`src/rtl/jtkunio_mbox.sv`:
```
// Bidirectional main CPU <-> protection MCU mailbox: two independent FIFOs
// with registered heads, polled status bits, MCU interrupt and sticky overflow flags.

module jtkunio_mbox_fifo #(
    parameter int DW    = 8,
    parameter int DEPTH = 1,
    parameter int AW    = 1
) (
    input  logic          clk,
    input  logic          rst,
    input  logic          flush,
    input  logic          we,
    input  logic          re,
    input  logic [DW-1:0] din,
    output logic [DW-1:0] dout,
    output logic          full,
    output logic          empty,
    output logic          ovf
);
    // Storage is sized to the pointer range so DEPTH=1 still has a legal 1-bit index.
    logic [DW-1:0] mem_q [0:(1<<AW)-1];

    logic [AW-1:0] wr_ptr_q, wr_ptr_d;
    logic [AW-1:0] rd_ptr_q, rd_ptr_d;
    logic [AW:0]   count_q, count_d;
    logic [DW-1:0] dout_q, dout_d;
    logic          ovf_q, ovf_d;
    logic          do_push, do_pop;

    assign full  = (count_q == (AW+1)'(DEPTH));
    assign empty = (count_q == '0);
    assign dout  = dout_q;
    assign ovf   = ovf_q;

    always_comb begin
        do_pop   = re && !empty;
        // A pop in the same cycle frees the slot, so a push into a full FIFO still lands.
        do_push  = we && (!full || do_pop);
        wr_ptr_d = wr_ptr_q;
        rd_ptr_d = rd_ptr_q;
        count_d  = count_q;
        dout_d   = dout_q;
        ovf_d    = ovf_q;
        if (flush) begin
            wr_ptr_d = '0;
            rd_ptr_d = '0;
            count_d  = '0;
            ovf_d    = 1'b0;
        end else begin
            if (do_push) wr_ptr_d = (DEPTH == 1) ? '0 : wr_ptr_q + AW'(1);
            if (do_pop)  rd_ptr_d = (DEPTH == 1) ? '0 : rd_ptr_q + AW'(1);
            count_d = count_q + (AW+1)'(do_push) - (AW+1)'(do_pop);
            if (we && !do_push) ovf_d = 1'b1;
            // The new head is the incoming word when it lands at the head slot this edge.
            if ((do_push || do_pop) && count_d != '0)
                dout_d = (do_push && rd_ptr_d == wr_ptr_q) ? din : mem_q[rd_ptr_d];
        end
    end

    always_ff @(posedge clk) begin
        if (!flush && do_push) mem_q[wr_ptr_q] <= din;
    end

    always_ff @(posedge clk or posedge rst) begin
        if (rst) begin
            wr_ptr_q <= '0;
            rd_ptr_q <= '0;
            count_q  <= '0;
            dout_q   <= '0;
            ovf_q    <= 1'b0;
        end else begin
            wr_ptr_q <= wr_ptr_d;
            rd_ptr_q <= rd_ptr_d;
            count_q  <= count_d;
            dout_q   <= dout_d;
            ovf_q    <= ovf_d;
        end
    end
endmodule

module jtkunio_mbox #(
    parameter int DW    = 8,
    parameter int DEPTH = 1,
    parameter int AW    = ($clog2(DEPTH) > 0) ? $clog2(DEPTH) : 1
) (
    input  logic          clk,
    input  logic          rst,
    input  logic          flush,
    input  logic          main_we,
    input  logic          main_re,
    input  logic [DW-1:0] main_din,
    output logic [DW-1:0] main_dout,
    output logic [1:0]    main_st,
    output logic          main_ovf,
    input  logic          mcu_we,
    input  logic          mcu_re,
    input  logic [DW-1:0] mcu_din,
    output logic [DW-1:0] mcu_dout,
    output logic          mcu_irq,
    output logic          mcu_ovf
);
    // Handshake: every *_we/*_re high on a clk edge is exactly one operation; there is
    // no ready back-pressure, callers poll main_st/mcu_irq and overflow is flagged, not stalled.
    logic m2s_full, m2s_empty, s2m_full, s2m_empty;

    jtkunio_mbox_fifo #(.DW(DW), .DEPTH(DEPTH), .AW(AW)) u_m2s (
        .clk   (clk),
        .rst   (rst),
        .flush (flush),
        .we    (main_we),
        .re    (mcu_re),
        .din   (main_din),
        .dout  (mcu_dout),
        .full  (m2s_full),
        .empty (m2s_empty),
        .ovf   (main_ovf)
    );

    jtkunio_mbox_fifo #(.DW(DW), .DEPTH(DEPTH), .AW(AW)) u_s2m (
        .clk   (clk),
        .rst   (rst),
        .flush (flush),
        .we    (mcu_we),
        .re    (main_re),
        .din   (mcu_din),
        .dout  (main_dout),
        .full  (s2m_full),
        .empty (s2m_empty),
        .ovf   (mcu_ovf)
    );

    // Status bits come straight from the count registers, so they change on the same edge.
    assign main_st = {~s2m_empty, ~m2s_full};
    assign mcu_irq = ~m2s_empty;
endmodule

```
`config.mk`:
```
export PLATFORM = asap7
export DESIGN_NAME = jtkunio_mbox
export DESIGN_NICKNAME = d
export VERILOG_FILES = /design/src/rtl/jtkunio_mbox.sv
export SDC_FILE = /design/constraint.sdc
export NUM_CORES = 1
export LEC_CHECK = 0
export ABC_AREA = 1
export BUFFER_PORTS_ARGS = -buffer_cell BUFx2_ASAP7_75t_R
export CAP_MARGIN = 5
export CORE_ASPECT_RATIO = 0.7
export CORE_MARGIN = 1.5
export CORE_UTILIZATION = 25
export CORNER = TC
export DETAILED_ROUTE_END_ITERATION = 6
export HOLD_SLACK_MARGIN = 5.0
export PLACE_DENSITY = 0.42
export SLEW_MARGIN = 20
export SYNTH_ARGS = -nofsm -noshare
export SYNTH_HDL_FRONTEND = slang
export SYNTH_SLANG_ARGS = --single-unit
```
`constraint.sdc`:
```
# times in ps, capacitances in fF
create_clock -name clk -period 250 [get_ports clk]
set_input_delay 37.5 -clock clk [delete_from_list [all_inputs] [get_ports clk]]
set_output_delay 37.5 -clock clk [all_outputs]
set_load 5 [all_outputs]
```
==> load_flow_metrics.sql, run 1 <==
INSERT INTO impl_metrics (metric_group, metric, value, unit) VALUES
('outcome', 'outcome', 'finished with violations', ''),
('outcome', 'failing_checks', 'negative setup slack', ''),
('routing', 'detail_route.wirelength.m2', '327', 'um'),
('sta', 'timing.final.crit_share', '1.04', ''),
('sta', 'finalSetupViolCount', '10', ''),
('logic_synthesis', 'synth-warning-count', '3', ''),
('worst_setup_path', 'crit_path_start_kind', 'register', ''),
('floorplan', 'die_area', '211', 'um^2'),
('sta', 'post-route-worst-setup-slack', '-8.94', 'ps'),
('floorplan', 'chipWidth', '16.7', 'um'),
('power', 'power_per_cell_area', '13700', 'mW/mm^2'),
('placed_design', 'dpl.hpwl', '530', 'um'),
('logic_synthesis', 'synth_area_per_cell', '0.132', 'um^2'),
('sta', 'timing_max_transition_violations_final', '0', ''),
('finish', 'most_common_cell_after_layout_fill_and_taps_aside', 'NAND2x1', ''),
('worst_setup_path', 'critical_path.endpoint_type', 'register', ''),
('logic_synthesis', 'netlist.top_cell.by_area', 'DFFASRHQNx1', ''),
('routing', 'ant_nets', '0', ''),
('worst_hold_path', 'min_path_type', 'primary input to async pin', ''),
('worst_setup_path', 'timing.critical_path.max_delay_family', 'flip-flops', ''),
('logic_synthesis', 'yosys_register_bits', '40', ''),
('worst_setup_path', 'critical_path.most_common_cell', 'NAND2x1', ''),
('sta', 'fmax_achieved', '3.86', 'GHz'),
('worst_setup_path', 'crit_path_top_delay_cell', 'DFFASRHQNx1', ''),
('sta', 'fin_worst_skew', '3.27', 'ps'),
('global_routing', 'grt_util_all_layers', '0.0421', ''),
('logic_synthesis', 'synth.distinct_cells', '22', ''),
('global_routing', 'global_route_wire_length_before_repair', '1.14', 'mm'),
('finish', 'area.growth.synth_to_final', '41.6', '%'),
('clocking', 'worstSkewPairLatency', '57', 'ps'),
('routing', 'drt-wirelength-per-cell', '1.51', 'um'),
('global_routing', 'grt_overflow', '0', ''),
('finish', 'diodes', '0', ''),
('finish', 'layout.nets', '402', ''),
('placed_design', 'port_buffers', '43', ''),
('logic_synthesis', 'ys_seq_area_frac', '0.418', ''),
('power', 'net_switching_share_of_the_total_power', '0.364', ''),
('logic_synthesis', 'yosys-top-cells-area', 'DFFASRHQNx1 (28%), NAND2x1 (20%), DFFHQNx1 (14%)', ''),
('routing', 'detail_route.drc_violations', '0', ''),
('clocking', 'clock_path_buffers', '2', ''),
('floorplan', 'design.portCount', '44', ''),
('floorplan', 'die_height', '12.6', 'um'),
('placed_design', 'finalWeightedCongestion', '0.541', ''),
('routing', 'num_vias', '2350', ''),
('power', 'finalPower', '0.641', 'mW'),
('worst_setup_path', 'slowest_delay', '68', 'ps'),
('power', 'intPower', '0.408', 'mW'),
('placed_design', 'dp_worst_setup_slack', '-4.82', 'ps'),
('worst_setup_path', 'cp.arrival', '299', 'ps'),
('power', 'power.static_leakage', '37.3', 'nW'),
('clocking', 'numCtsBuffers', '5', ''),
('routing', 'routed-wl-m4', '48', 'um'),
('worst_setup_path', 'critical_path_buf_inv_count', '3', ''),
('worst_setup_path', 'timing_worst_setup_path_type', 'register to register', ''),
('clocking', 'worst_setup_hold_path_clk_slew', '26', 'ps'),
('floorplan', 'placeableCoreArea', '129', 'um^2'),
('global_routing', 'grt_start_max_net_pins', '25', ''),
('sta', 'slew_headroom', '0.755', ''),
('routing', 'vias_per_cell', '5.22', ''),
('sta', 'max_slew.worst_pin.slew', '78.4', 'ps'),
('sta', 'fin_crit', '259', 'ps'),
('clocking', 'cts_root_buf', 'BUFx4', ''),
('clocking', 'cts_htree_levels', '2', ''),
('worst_setup_path', 'r2r-start', 'u_m2s.count_q[0]', ''),
('routing', 'drt_first_iter_violations', '40', ''),
('routing', 'routed_wirelength', '679', 'um'),
('worst_setup_path', 'worst_setup_path_startpoint', 'u_m2s.count_q[0]', ''),
('power', 'clock_share_of_power', '0.254', ''),
('logic_synthesis', 'yosys_top_cell_area_share', '0.276', ''),
('power', 'sequentialPowerShare', '0.346', ''),
('power', 'power.ir.vdd_worst', '2.83', 'mV');
==> through the flow <==
step / util / instance area, um^2 / hold slack, ps / TNS [ps] / cells
after floorplan: - / 34.1 / 34.6 / -479 / 272
after global placement: 0.334 / 43.1 / 65.2 / -6.78 / 424
after detailed placement: 0.334 / 43.1 / 65.3 / -32.3 / 424
after CTS: 0.358 / 46.2 / 7.51 / -51.8 / 446
after global routing: 0.361 / 46.7 / 8.25 / -218 / 450
final: 0.361 / 46.7 / 7.06 / -61.5 / 450
==> per-layer routing <==
layer  global-route usage  vias to the layer above
M2                  0.108                     1235
M5                 0.0136                        0
M7                      0                        -
M4                 0.0186                       29
M1                      -                     1005
M6                      0                        0
M3                 0.0677                       81
==> registers in the layout, indices dropped and copies added (netlist names) <==
name            flops
u_m2s.mem_q         8
u_m2s.dout          8
u_m2s.count_q       2
u_s2m.mem_q         8
u_s2m.dout          8
u_m2s.rd_ptr_q      1
u_s2m.rd_ptr_q      1
u_s2m.count_q       2
u_m2s.ovf           1
u_s2m.ovf           1
==> layout make-up <==
| class | count | area [um^2] |
|---|---|---|
| clock buffers | 8 | 1.22 |
| repair buffers | 108 | 9.45 |
| well taps | 70 | 2.04 |
| tie cells | 24 | 1.05 |
| fillers | 643 | 82.4 |
| flip-flops and latches | 40 | 13.8 |
| multi-input cells | 159 | 17.3 |
| inverters | 41 | 1.85 |
==> cell families (layout without fill, tap and decap cells) <==
logic type | Yosys count | after routing | share of synthesized area
and+or+nand+nor | 103 | 103 | 0.302
DFF | 40 | 40 | 0.418
AOI/OAI and AO/OA | 54 | 54 | 0.189
other | 1 | 24 | 0.00133
xor gates and xnor gates | 2 | 2 | 0.00973
buffers and inverters | 49 | 157 | 0.0801
==> tightest hold or removal path: cells and delay by family <==
family / cells / cell delay, ps
buf+inv: 3 / 62
==> Yosys cell counts (2+ instances only) <==
cell         number
NAND2x1          74
AO21x1            9
NAND3x1          11
NOR2x1            7
DFFHQNx1         16
OAI21x1          18
BUFx6f            3
XOR2x2            2
AND4x1            2
INVx1            40
BUFx2             4
AO31x2            2
AOI21x1          23
AND2x2            5
AND3x1            2
OA21x2            2
DFFASRHQNx1      24
==> power groups by stage <==
stage | logic, mW | clock network (mW) | registers (mW)
2_1_floorplan | 0.174 | 0 | 0.227
3_3_place_gp | 0.246 | 0 | 0.228
3_5_place_dp | 0.246 | 0 | 0.229
4_1_cts | 0.258 | 0.167 | 0.222
5_1_grt | 0.272 | 0.174 | 0.224
6_report | 0.256 | 0.163 | 0.222
==> path summary, 6_finish.rpt <==
check | cells after the start | endpoint | slack [ps]
setup reg to reg | 9 | u_m2s.dout[4] | -9
min in group clk | 3 | u_s2m.count_q[0] | 12
hold reg to reg | 3 | u_s2m.dout[0] | 63
hold / removal | 3 | u_s2m.dout[0] | 7
setup / recovery | 9 | u_m2s.dout[4] | -9
max in group asynchronous | 3 | u_m2s.rd_ptr_q | 216
==> timing repair <==
action                                  CTS  global route
resized for setup                        16             3
setup buffers                             8             4
endpoints found under the hold margin     6             0
endpoints found under the setup margin   17            19
pin swaps                                13             6
hold buffers                              6             0
(Power assumes the default switching activity.)
==> run 2, diff against run 1 <==
--- a/config.mk
+++ b/config.mk
@@ -8,13 +8,16 @@
 export ABC_AREA = 1
 export BUFFER_PORTS_ARGS = -buffer_cell BUFx2_ASAP7_75t_R
 export CAP_MARGIN = 5
+export CELL_PAD_IN_SITES_DETAIL_PLACEMENT = 1
+export CELL_PAD_IN_SITES_GLOBAL_PLACEMENT = 1
 export CORE_ASPECT_RATIO = 0.7
 export CORE_MARGIN = 1.5
 export CORE_UTILIZATION = 25
 export CORNER = TC
 export DETAILED_ROUTE_END_ITERATION = 6
 export HOLD_SLACK_MARGIN = 5.0
-export PLACE_DENSITY = 0.42
+export PLACE_DENSITY = 0.5
+export REMOVE_ABC_BUFFERS = 1
 export SLEW_MARGIN = 20
 export SYNTH_ARGS = -nofsm -noshare
 export SYNTH_HDL_FRONTEND = slang
==> constraint.sdc (replaced) <==
# times in ps, capacitances in fF
create_clock -name clk -period 220 [get_ports clk]
set_input_delay 33 -clock clk [delete_from_list [all_inputs] [get_ports clk]]
set_output_delay 33 -clock clk [all_outputs]
set_load 5 [all_outputs]
==> run 2 against run 1 <==
Effect of this change:
- the run still ends with negative setup slack unresolved
- hold slack better by 2.2 ps
- sequential power up 14%
- first-iteration DRC count down 33%
- via count up 5.5%
- global-route usage up 0.39 points
- cell count up 3.3%
- design area up 6.6%
- power up 11%
- largest cell class unchanged
- highest routed layer unchanged
==> load_flow_metrics.sql, run 2 (synthesized netlist as in run 1, its figures left out) <==
INSERT INTO impl_metrics (metric_group, metric, value, unit) VALUES
('finish', 'most-common-layout-cells', 'BUFx3 (59), NAND2x1 (56), BUFx2 (45)', ''),
('sta', 'slew_headroom', '0.752', ''),
('routing', 'ant_nets', '0', ''),
('power', 'finalPower', '0.710', 'mW'),
('floorplan', 'initial_utilization', '0.255', ''),
('placed_design', 'port_buffers', '43', ''),
('finish', 'utilization', '0.385', ''),
('worst_setup_path', 'timing.reg2reg.worst_path_depth', '8', ''),
('worst_setup_path', 'slowest_delay', '80', 'ps'),
('finish', 'area.growth.synth_to_final', '50.9', '%'),
('worst_setup_path', 'timing.critical_path.max_delay_family', 'flip-flops', ''),
('floorplan', 'chipWidth', '16.7', 'um'),
('finish', 'drive_above_1_share', '0.441', ''),
('sta', 'fmax_achieved', '3.92', 'GHz'),
('routing', 'drt-wirelength-per-cell', '1.65', 'um'),
('worst_setup_path', 'crit_path_start_kind', 'register', ''),
('worst_setup_path', 'worst_r2r_endpoint', 'u_s2m.dout[5]', ''),
('worst_setup_path', 'r2r-start', 'u_s2m.count_q[0]', ''),
('placed_design', 'dp_worst_setup_slack', '-35.6', 'ps'),
('power', 'power.static_leakage', '41.6', 'nW'),
('clocking', 'clock_net_sink_count', '40', ''),
('sta', 'fin_crit', '255', 'ps'),
('floorplan', 'die_height', '12.6', 'um'),
('finish', 'final_area', '49.7', 'um^2'),
('outcome', 'failing_checks', 'negative setup slack', ''),
('routing', 'drt_first_iter_violations', '27', ''),
('finish', 'multiInputGateArea', '18.8', 'um^2'),
('finish', 'diodes', '0', ''),
('worst_setup_path', 'timing_worst_setup_path_type', 'register to register', ''),
('worst_setup_path', 'crit_path_top_delay_cell', 'DFFASRHQNx1', ''),
('placed_design', 'finalWeightedCongestion', '0.536', ''),
('routing', 'num_vias', '2479', ''),
('sta', 'fin_setup_tns', '-772', 'ps'),
('routing', 'vias_per_cell', '5.33', ''),
('sta', 'timing_max_transition_violations_final', '0', ''),
('sta', 'finalSetupViolCount', '34', ''),
('worst_hold_path', 'min_path_type', 'primary input to register', ''),
('routing', 'drt-pass1-iter-count', '6', ''),
('worst_setup_path', 'cp.arrival', '297', 'ps'),
('sta', 'post-route-worst-setup-slack', '-35.4', 'ps'),
('global_routing', 'grt_overflow', '0', ''),
('clocking', 'numCtsBuffers', '5', ''),
('global_routing', 'global_route_wire_length_before_repair', '1.24', 'mm'),
('worst_setup_path', 'critical_path.endpoint_type', 'register', ''),
('worst_setup_path', 'cp_max_fo', '8', ''),
('finish', 'layout.nets', '417', ''),
('power', 'power_per_cell_area', '14300', 'mW/mm^2'),
('placed_design', 'dpl.hpwl', '564', 'um'),
('placed_design', 'placed_cell_area', '44.5', 'um^2'),
('global_routing', 'grt_start_max_net_pins', '25', ''),
('worst_setup_path', 'timing.critical_path.depth', '8', ''),
('clocking', 'worstSkewPairLatency', '58', 'ps'),
('finish', 'most_common_cell_after_layout_fill_and_taps_aside', 'BUFx3', ''),
('clocking', 'cts_htree_levels', '2', ''),
('finish', 'register_area', '13.8', 'um^2'),
('routing', 'routed_wirelength', '769', 'um'),
('worst_setup_path', 'setup.worst_path.end', 'u_s2m.dout[5]', ''),
('finish', 'filler_cell_count', '787', ''),
('sta', 'fin_worst_skew', '3.70', 'ps'),
('sta', 'max_slew.worst_pin.slew', '79.3', 'ps'),
('clocking', 'clock_path_buffers', '2', ''),
('worst_setup_path', 'crit_path_cell_trace', 'NOR2x2, AOI21x1, INVx1, XOR2x2, AOI21x1, BUFx6f, NAND2x1, NAND2x1', ''),
('clocking', 'cts_tree', 'done', ''),
('outcome', 'outcome', 'finished with violations', ''),
('worst_setup_path', 'worst_setup_path_startpoint', 'u_s2m.count_q[0]', ''),
('floorplan', 'die_area', '211', 'um^2'),
('floorplan', 'placeableCoreArea', '129', 'um^2'),
('global_routing', 'grt_util_all_layers', '0.0460', ''),
('floorplan', 'design.portCount', '44', ''),
('power', 'power.ir.vdd_worst', '2.71', 'mV'),
('global_routing', 'first_global_vias', '2578', ''),
('routing', 'detail_route.drc_violations', '0', ''),
('sta', 'grt_setup_unrepaired', 'yes', ''),
('floorplan', 'row_count', '35', ''),
('clocking', 'cts_root_buf', 'BUFx4', ''),
('worst_setup_path', 'worst_ep_required_time', '262', 'ps'),
('worst_setup_path', 'critical_path_buf_inv_count', '2', ''),
('worst_setup_path', 'regToRegSetupSlack', '-35', 'ps'),
('sta', 'timing.final.crit_share', '1.16', ''),
('sta', 'hold_violations', '0', ''),
('run', 'max-cap-violations', '0', ''),
('clocking', 'worst_setup_hold_path_clk_slew', '24', 'ps');
## run 2: report_power, final
part	internal [mW]	switching (mW)	total, mW
clock	0.0665	0.0759	0.142
combinational	0.127	0.187	0.314
sequential	0.241	0.0123	0.253
total	0.434	0.275	0.710
## run 2: worst min path at each step
stage	cells after the start	startpoint	end	slack, ps
floorplan	1	flush	u_m2s.count_q[0]	30
finish	4	main_din[3]	u_m2s.mem_q[0][3]	9
detailed placement	3	main_din[1]	u_m2s.mem_q[0][1]	64
CTS	4	main_din[3]	u_m2s.mem_q[0][3]	8
global placement	2	u_s2m.mem_q[0][2]	u_s2m.mem_q[0][2]	63
global route	4	main_din[3]	u_m2s.mem_q[0][3]	6
## run 2: final cells by class
type / instances / area share
Clock inverter: 1 / 0.00147
Timing Repair Buffer: 123 / 0.229
Tap cell: 70 / 0.0410
Multi-Input combinational cell: 159 / 0.378
Clock buffer: 7 / 0.0158
Tie cell: 24 / 0.0211
Inverter: 41 / 0.0369
Sequential cell: 40 / 0.277
## run 2: stage by stage
step / hold WS, ps / std cells
floorplan: 30.1 / 264
global placement: 62.9 / 440
detailed placement: 63.6 / 440
CTS: 7.74 / 459
global route: 6.38 / 465
finish: 9.23 / 465
## run 2: metal layers
layer | track usage | up-vias | routed length, um
M1 | - | 1027 | -
M2 | 0.107 | 1355 | 362
M3 | 0.0851 | 63 | 337
M4 | 0.0162 | 34 | 35
M5 | 0.0162 | 0 | 34
M6 | 0 | 0 | 0
M7 | 0 | - | 0
## run 2: worst min-delay path, cell delays in order
cell     delay (ps)
BUFx2            16
NAND2x2          10
BUFx3            16
NAND2x1           7
## run 2: what timing repair did
action                                 CTS  global route
setup endpoints to repair               35            38
endpoints found under the hold margin   14             0
gates resized for setup                 27            23
hold buffers                             4             0
setup buffers                            7             7
pin swaps                               20            15
==> run 3, diff against run 2 <==
--- a/config.mk
+++ b/config.mk
@@ -16,7 +16,7 @@
 export CORNER = TC
 export DETAILED_ROUTE_END_ITERATION = 6
 export HOLD_SLACK_MARGIN = 5.0
-export PLACE_DENSITY = 0.5
+export PLACE_DENSITY = 0.55
 export REMOVE_ABC_BUFFERS = 1
 export SLEW_MARGIN = 20
 export SYNTH_ARGS = -nofsm -noshare
==> run 3 against run 2 <==
Effect of this change:
- the flow still finishes with violations (negative setup slack)
- non-clock buffer count decreased by 2
- register-to-register slack got worse by 2 ps
- cell count decreased by 0.43%
- wire length decreased by 1.2%
- largest cell class unchanged
- maximum frequency decreased by 0.64%
- combinational power decreased by 2%
==> load_flow_metrics.sql, run 3 (synthesized netlist as in run 1, its figures left out) <==
INSERT INTO impl_metrics (metric_group, metric, value, unit) VALUES
('sta', 'timing_max_transition_violations_final', '0', ''),
('placed_design', 'place.detailed.instances', '445', ''),
('floorplan', 'design.portCount', '44', ''),
('routing', 'detail_route.drc_violations', '0', ''),
('worst_hold_path', 'min_path_type', 'primary input to register', ''),
('worst_setup_path', 'timing_worst_setup_path_type', 'register to register', ''),
('floorplan', 'die_height', '12.6', 'um'),
('routing', 'drt_first_iter_violations', '28', ''),
('sta', 'slew_headroom', '0.744', ''),
('global_routing', 'grt_util_all_layers', '0.0454', ''),
('power', 'net_switching_share_of_the_total_power', '0.391', ''),
('outcome', 'outcome', 'finished with violations', ''),
('sta', 'finalSetupViolCount', '33', ''),
('placed_design', 'dpl.hpwl', '598', 'um'),
('power', 'sequentialPowerShare', '0.359', ''),
('worst_setup_path', 'critical_path.endpoint_type', 'register', ''),
('routing', 'drt-wirelength-per-cell', '1.64', 'um'),
('finish', 'most-common-layout-cells', 'BUFx3 (61), NAND2x1 (58), BUFx2 (44)', ''),
('floorplan', 'die_area', '211', 'um^2'),
('clocking', 'cts_root_buf', 'BUFx4', ''),
('worst_setup_path', 'timing.reg2reg.worst_path_depth', '8', ''),
('power', 'comb_power_share', '0.437', ''),
('worst_setup_path', 'regToRegSetupSlack', '-37', 'ps'),
('clocking', 'clock_path_buffers', '2', ''),
('worst_setup_path', 'worst_r2r_endpoint', 'u_s2m.dout[3]', ''),
('routing', 'num_vias', '2522', ''),
('routing', 'ant_nets', '0', ''),
('power', 'clock_share_of_power', '0.204', ''),
('placed_design', 'port_buffers', '43', ''),
('worst_setup_path', 'worst_ep_required_time', '261', 'ps'),
('placed_design', 'placed_cell_area', '44.9', 'um^2'),
('clocking', 'numCtsBuffers', '5', ''),
('sta', 'fmax_achieved', '3.89', 'GHz'),
('clocking', 'worstSkewPairLatency', '57', 'ps'),
('floorplan', 'placeableCoreArea', '129', 'um^2'),
('finish', 'diodes', '0', ''),
('routing', 'vias_per_cell', '5.45', ''),
('global_routing', 'global_route_wire_length_before_repair', '1.24', 'mm'),
('power', 'power.net_switching', '0.275', 'mW'),
('worst_setup_path', 'crit_path_start_kind', 'register', ''),
('worst_hold_path', 'holdPathStages', '4', ''),
('finish', 'drive_above_1_share', '0.415', ''),
('sta', 'max_slew.worst_pin.slew', '81.9', 'ps'),
('power', 'power_per_cell_area', '14600', 'mW/mm^2'),
('finish', 'area.growth.synth_to_final', '46.4', '%'),
('floorplan', 'row_count', '35', ''),
('floorplan', 'initial_utilization', '0.255', ''),
('worst_setup_path', 'cp_max_fo', '8', ''),
('worst_hold_path', 'min_to', 'u_m2s.mem_q[0][5]', ''),
('global_routing', 'grt_start_max_net_pins', '25', ''),
('sta', 'grt_setup_unrepaired', 'yes', ''),
('sta', 'fin_crit', '257', 'ps'),
('global_routing', 'grt_overflow', '0', ''),
('power', 'finalPower', '0.703', 'mW'),
('worst_setup_path', 'r2r-start', 'u_s2m.count_q[0]', ''),
('power', 'intPower', '0.428', 'mW'),
('clocking', 'cts_tree', 'done', ''),
('floorplan', 'chipWidth', '16.7', 'um'),
('worst_hold_path', 'beginning_of_the_worst_hold_path', 'main_din[5]', ''),
('finish', 'most_common_cell_after_layout_fill_and_taps_aside', 'BUFx3', ''),
('routing', 'routed_wirelength', '760', 'um'),
('outcome', 'failing_checks', 'negative setup slack', ''),
('sta', 'timing.final.crit_share', '1.17', ''),
('finish', 'layout.nets', '415', ''),
('finish', 'final_area', '48.3', 'um^2'),
('clocking', 'cts_htree_levels', '2', ''),
('sta', 'hold_violations', '0', ''),
('routing', 'drt-pass1-iter-count', '3', ''),
('clocking', 'worst_setup_hold_path_clk_slew', '26', 'ps'),
('global_routing', 'first_global_vias', '2544', ''),
('power', 'power.static_leakage', '40.1', 'nW'),
('power', 'power.ir.vdd_worst', '3.69', 'mV'),
('sta', 'fin_worst_skew', '3.41', 'ps'),
('worst_setup_path', 'cp.arrival', '298', 'ps'),
('finish', 'final_cell_count_no_fill', '463', ''),
('placed_design', 'finalWeightedCongestion', '0.520', ''),
('run', 'max-cap-violations', '0', ''),
('finish', 'utilization', '0.374', ''),
('sta', 'post-route-worst-setup-slack', '-37.0', 'ps'),
('clocking', 'clock_net_sink_count', '40', '');
[run 3: cell count changes in the layout (fill, tap and decap cells not counted), sizes merged]
cell  previous run  this run
BUF            130       127
INV             42        43
[run 3: layout make-up]
type | count | area [um^2]
sequential | 40 | 13.8
tie | 24 | 1.05
inverter | 41 | 1.87
clock buffer | 6 | 0.714
multi-input combinational | 159 | 17.7
fill | 812 | 80.8
clock inverter | 2 | 0.160
tap | 70 | 2.04
timing repair buffer | 121 | 11.0
[run 3: metrics by stage]
| stage | setup slack [ps] | hold slack [ps] | TNS (ps) |
|---|---|---|---|
| 3_3_place_gp | -34.2 | 63.2 | -631 |
| 2_1_floorplan | -152 | 30.1 | -2658 |
| 5_1_grt | -45.9 | 9.50 | -1122 |
| 4_1_cts | -35.1 | 11.7 | -813 |
| 6_report | -37.0 | 10.6 | -846 |
| 3_5_place_dp | -37.1 | 63.6 | -694 |
[run 3: per-layer routing]
| metal | vias to the layer above | routed length [um] | global-route usage |
|---|---|---|---|
| M1 | 1029 | - | - |
| M2 | 1373 | 339 | 0.107 |
| M3 | 79 | 344 | 0.0831 |
| M4 | 41 | 41 | 0.0148 |
| M5 | 0 | 35 | 0.0170 |
| M6 | 0 | 0 | 0 |
| M7 | - | 0 | 0 |
[run 3: how the worst max path moves through the flow]
stage                           startpoint             to  slack, ps  cells past startpoint
after floorplan           u_s2m.count_q[0]  u_s2m.dout[0]       -152                      6
after global placement    u_s2m.count_q[0]  u_s2m.dout[5]        -34                      8
after detailed placement  u_s2m.count_q[0]  u_s2m.dout[7]        -37                      8
after CTS                 u_s2m.count_q[0]  u_s2m.dout[7]        -35                      8
after global routing      u_s2m.count_q[1]  u_s2m.dout[7]        -46                      8
final                     u_s2m.count_q[0]  u_s2m.dout[3]        -37                      8
[run 3: critical path: stages, from the launching register on]
cell and delay [ps]:
DFFASRHQNx1 77, BUFx6f 30, NAND3x2 16, NAND2x2 14
XOR2x2 31, AOI21x1 14, BUFx6f 28, NAND2x2 12
NAND2x1 12
[run 3: power groups by stage]
stage / clock (mW) / sequential [mW] / combinational [mW]
after detailed placement: 0 / 0.260 / 0.291
after global routing: 0.153 / 0.254 / 0.324
after floorplan: 0 / 0.259 / 0.187
after CTS: 0.148 / 0.253 / 0.309
after global placement: 0 / 0.260 / 0.289
final: 0.144 / 0.253 / 0.307
[run 3: timing repair]
action                                  CTS  global route
setup buffers                             5             1
hold buffers                              4             0
cloned                                    0             0
endpoints found under the setup margin   28            36
endpoints found under the hold margin    12             0
pin swaps                                22             8
gates resized for setup                  24             7
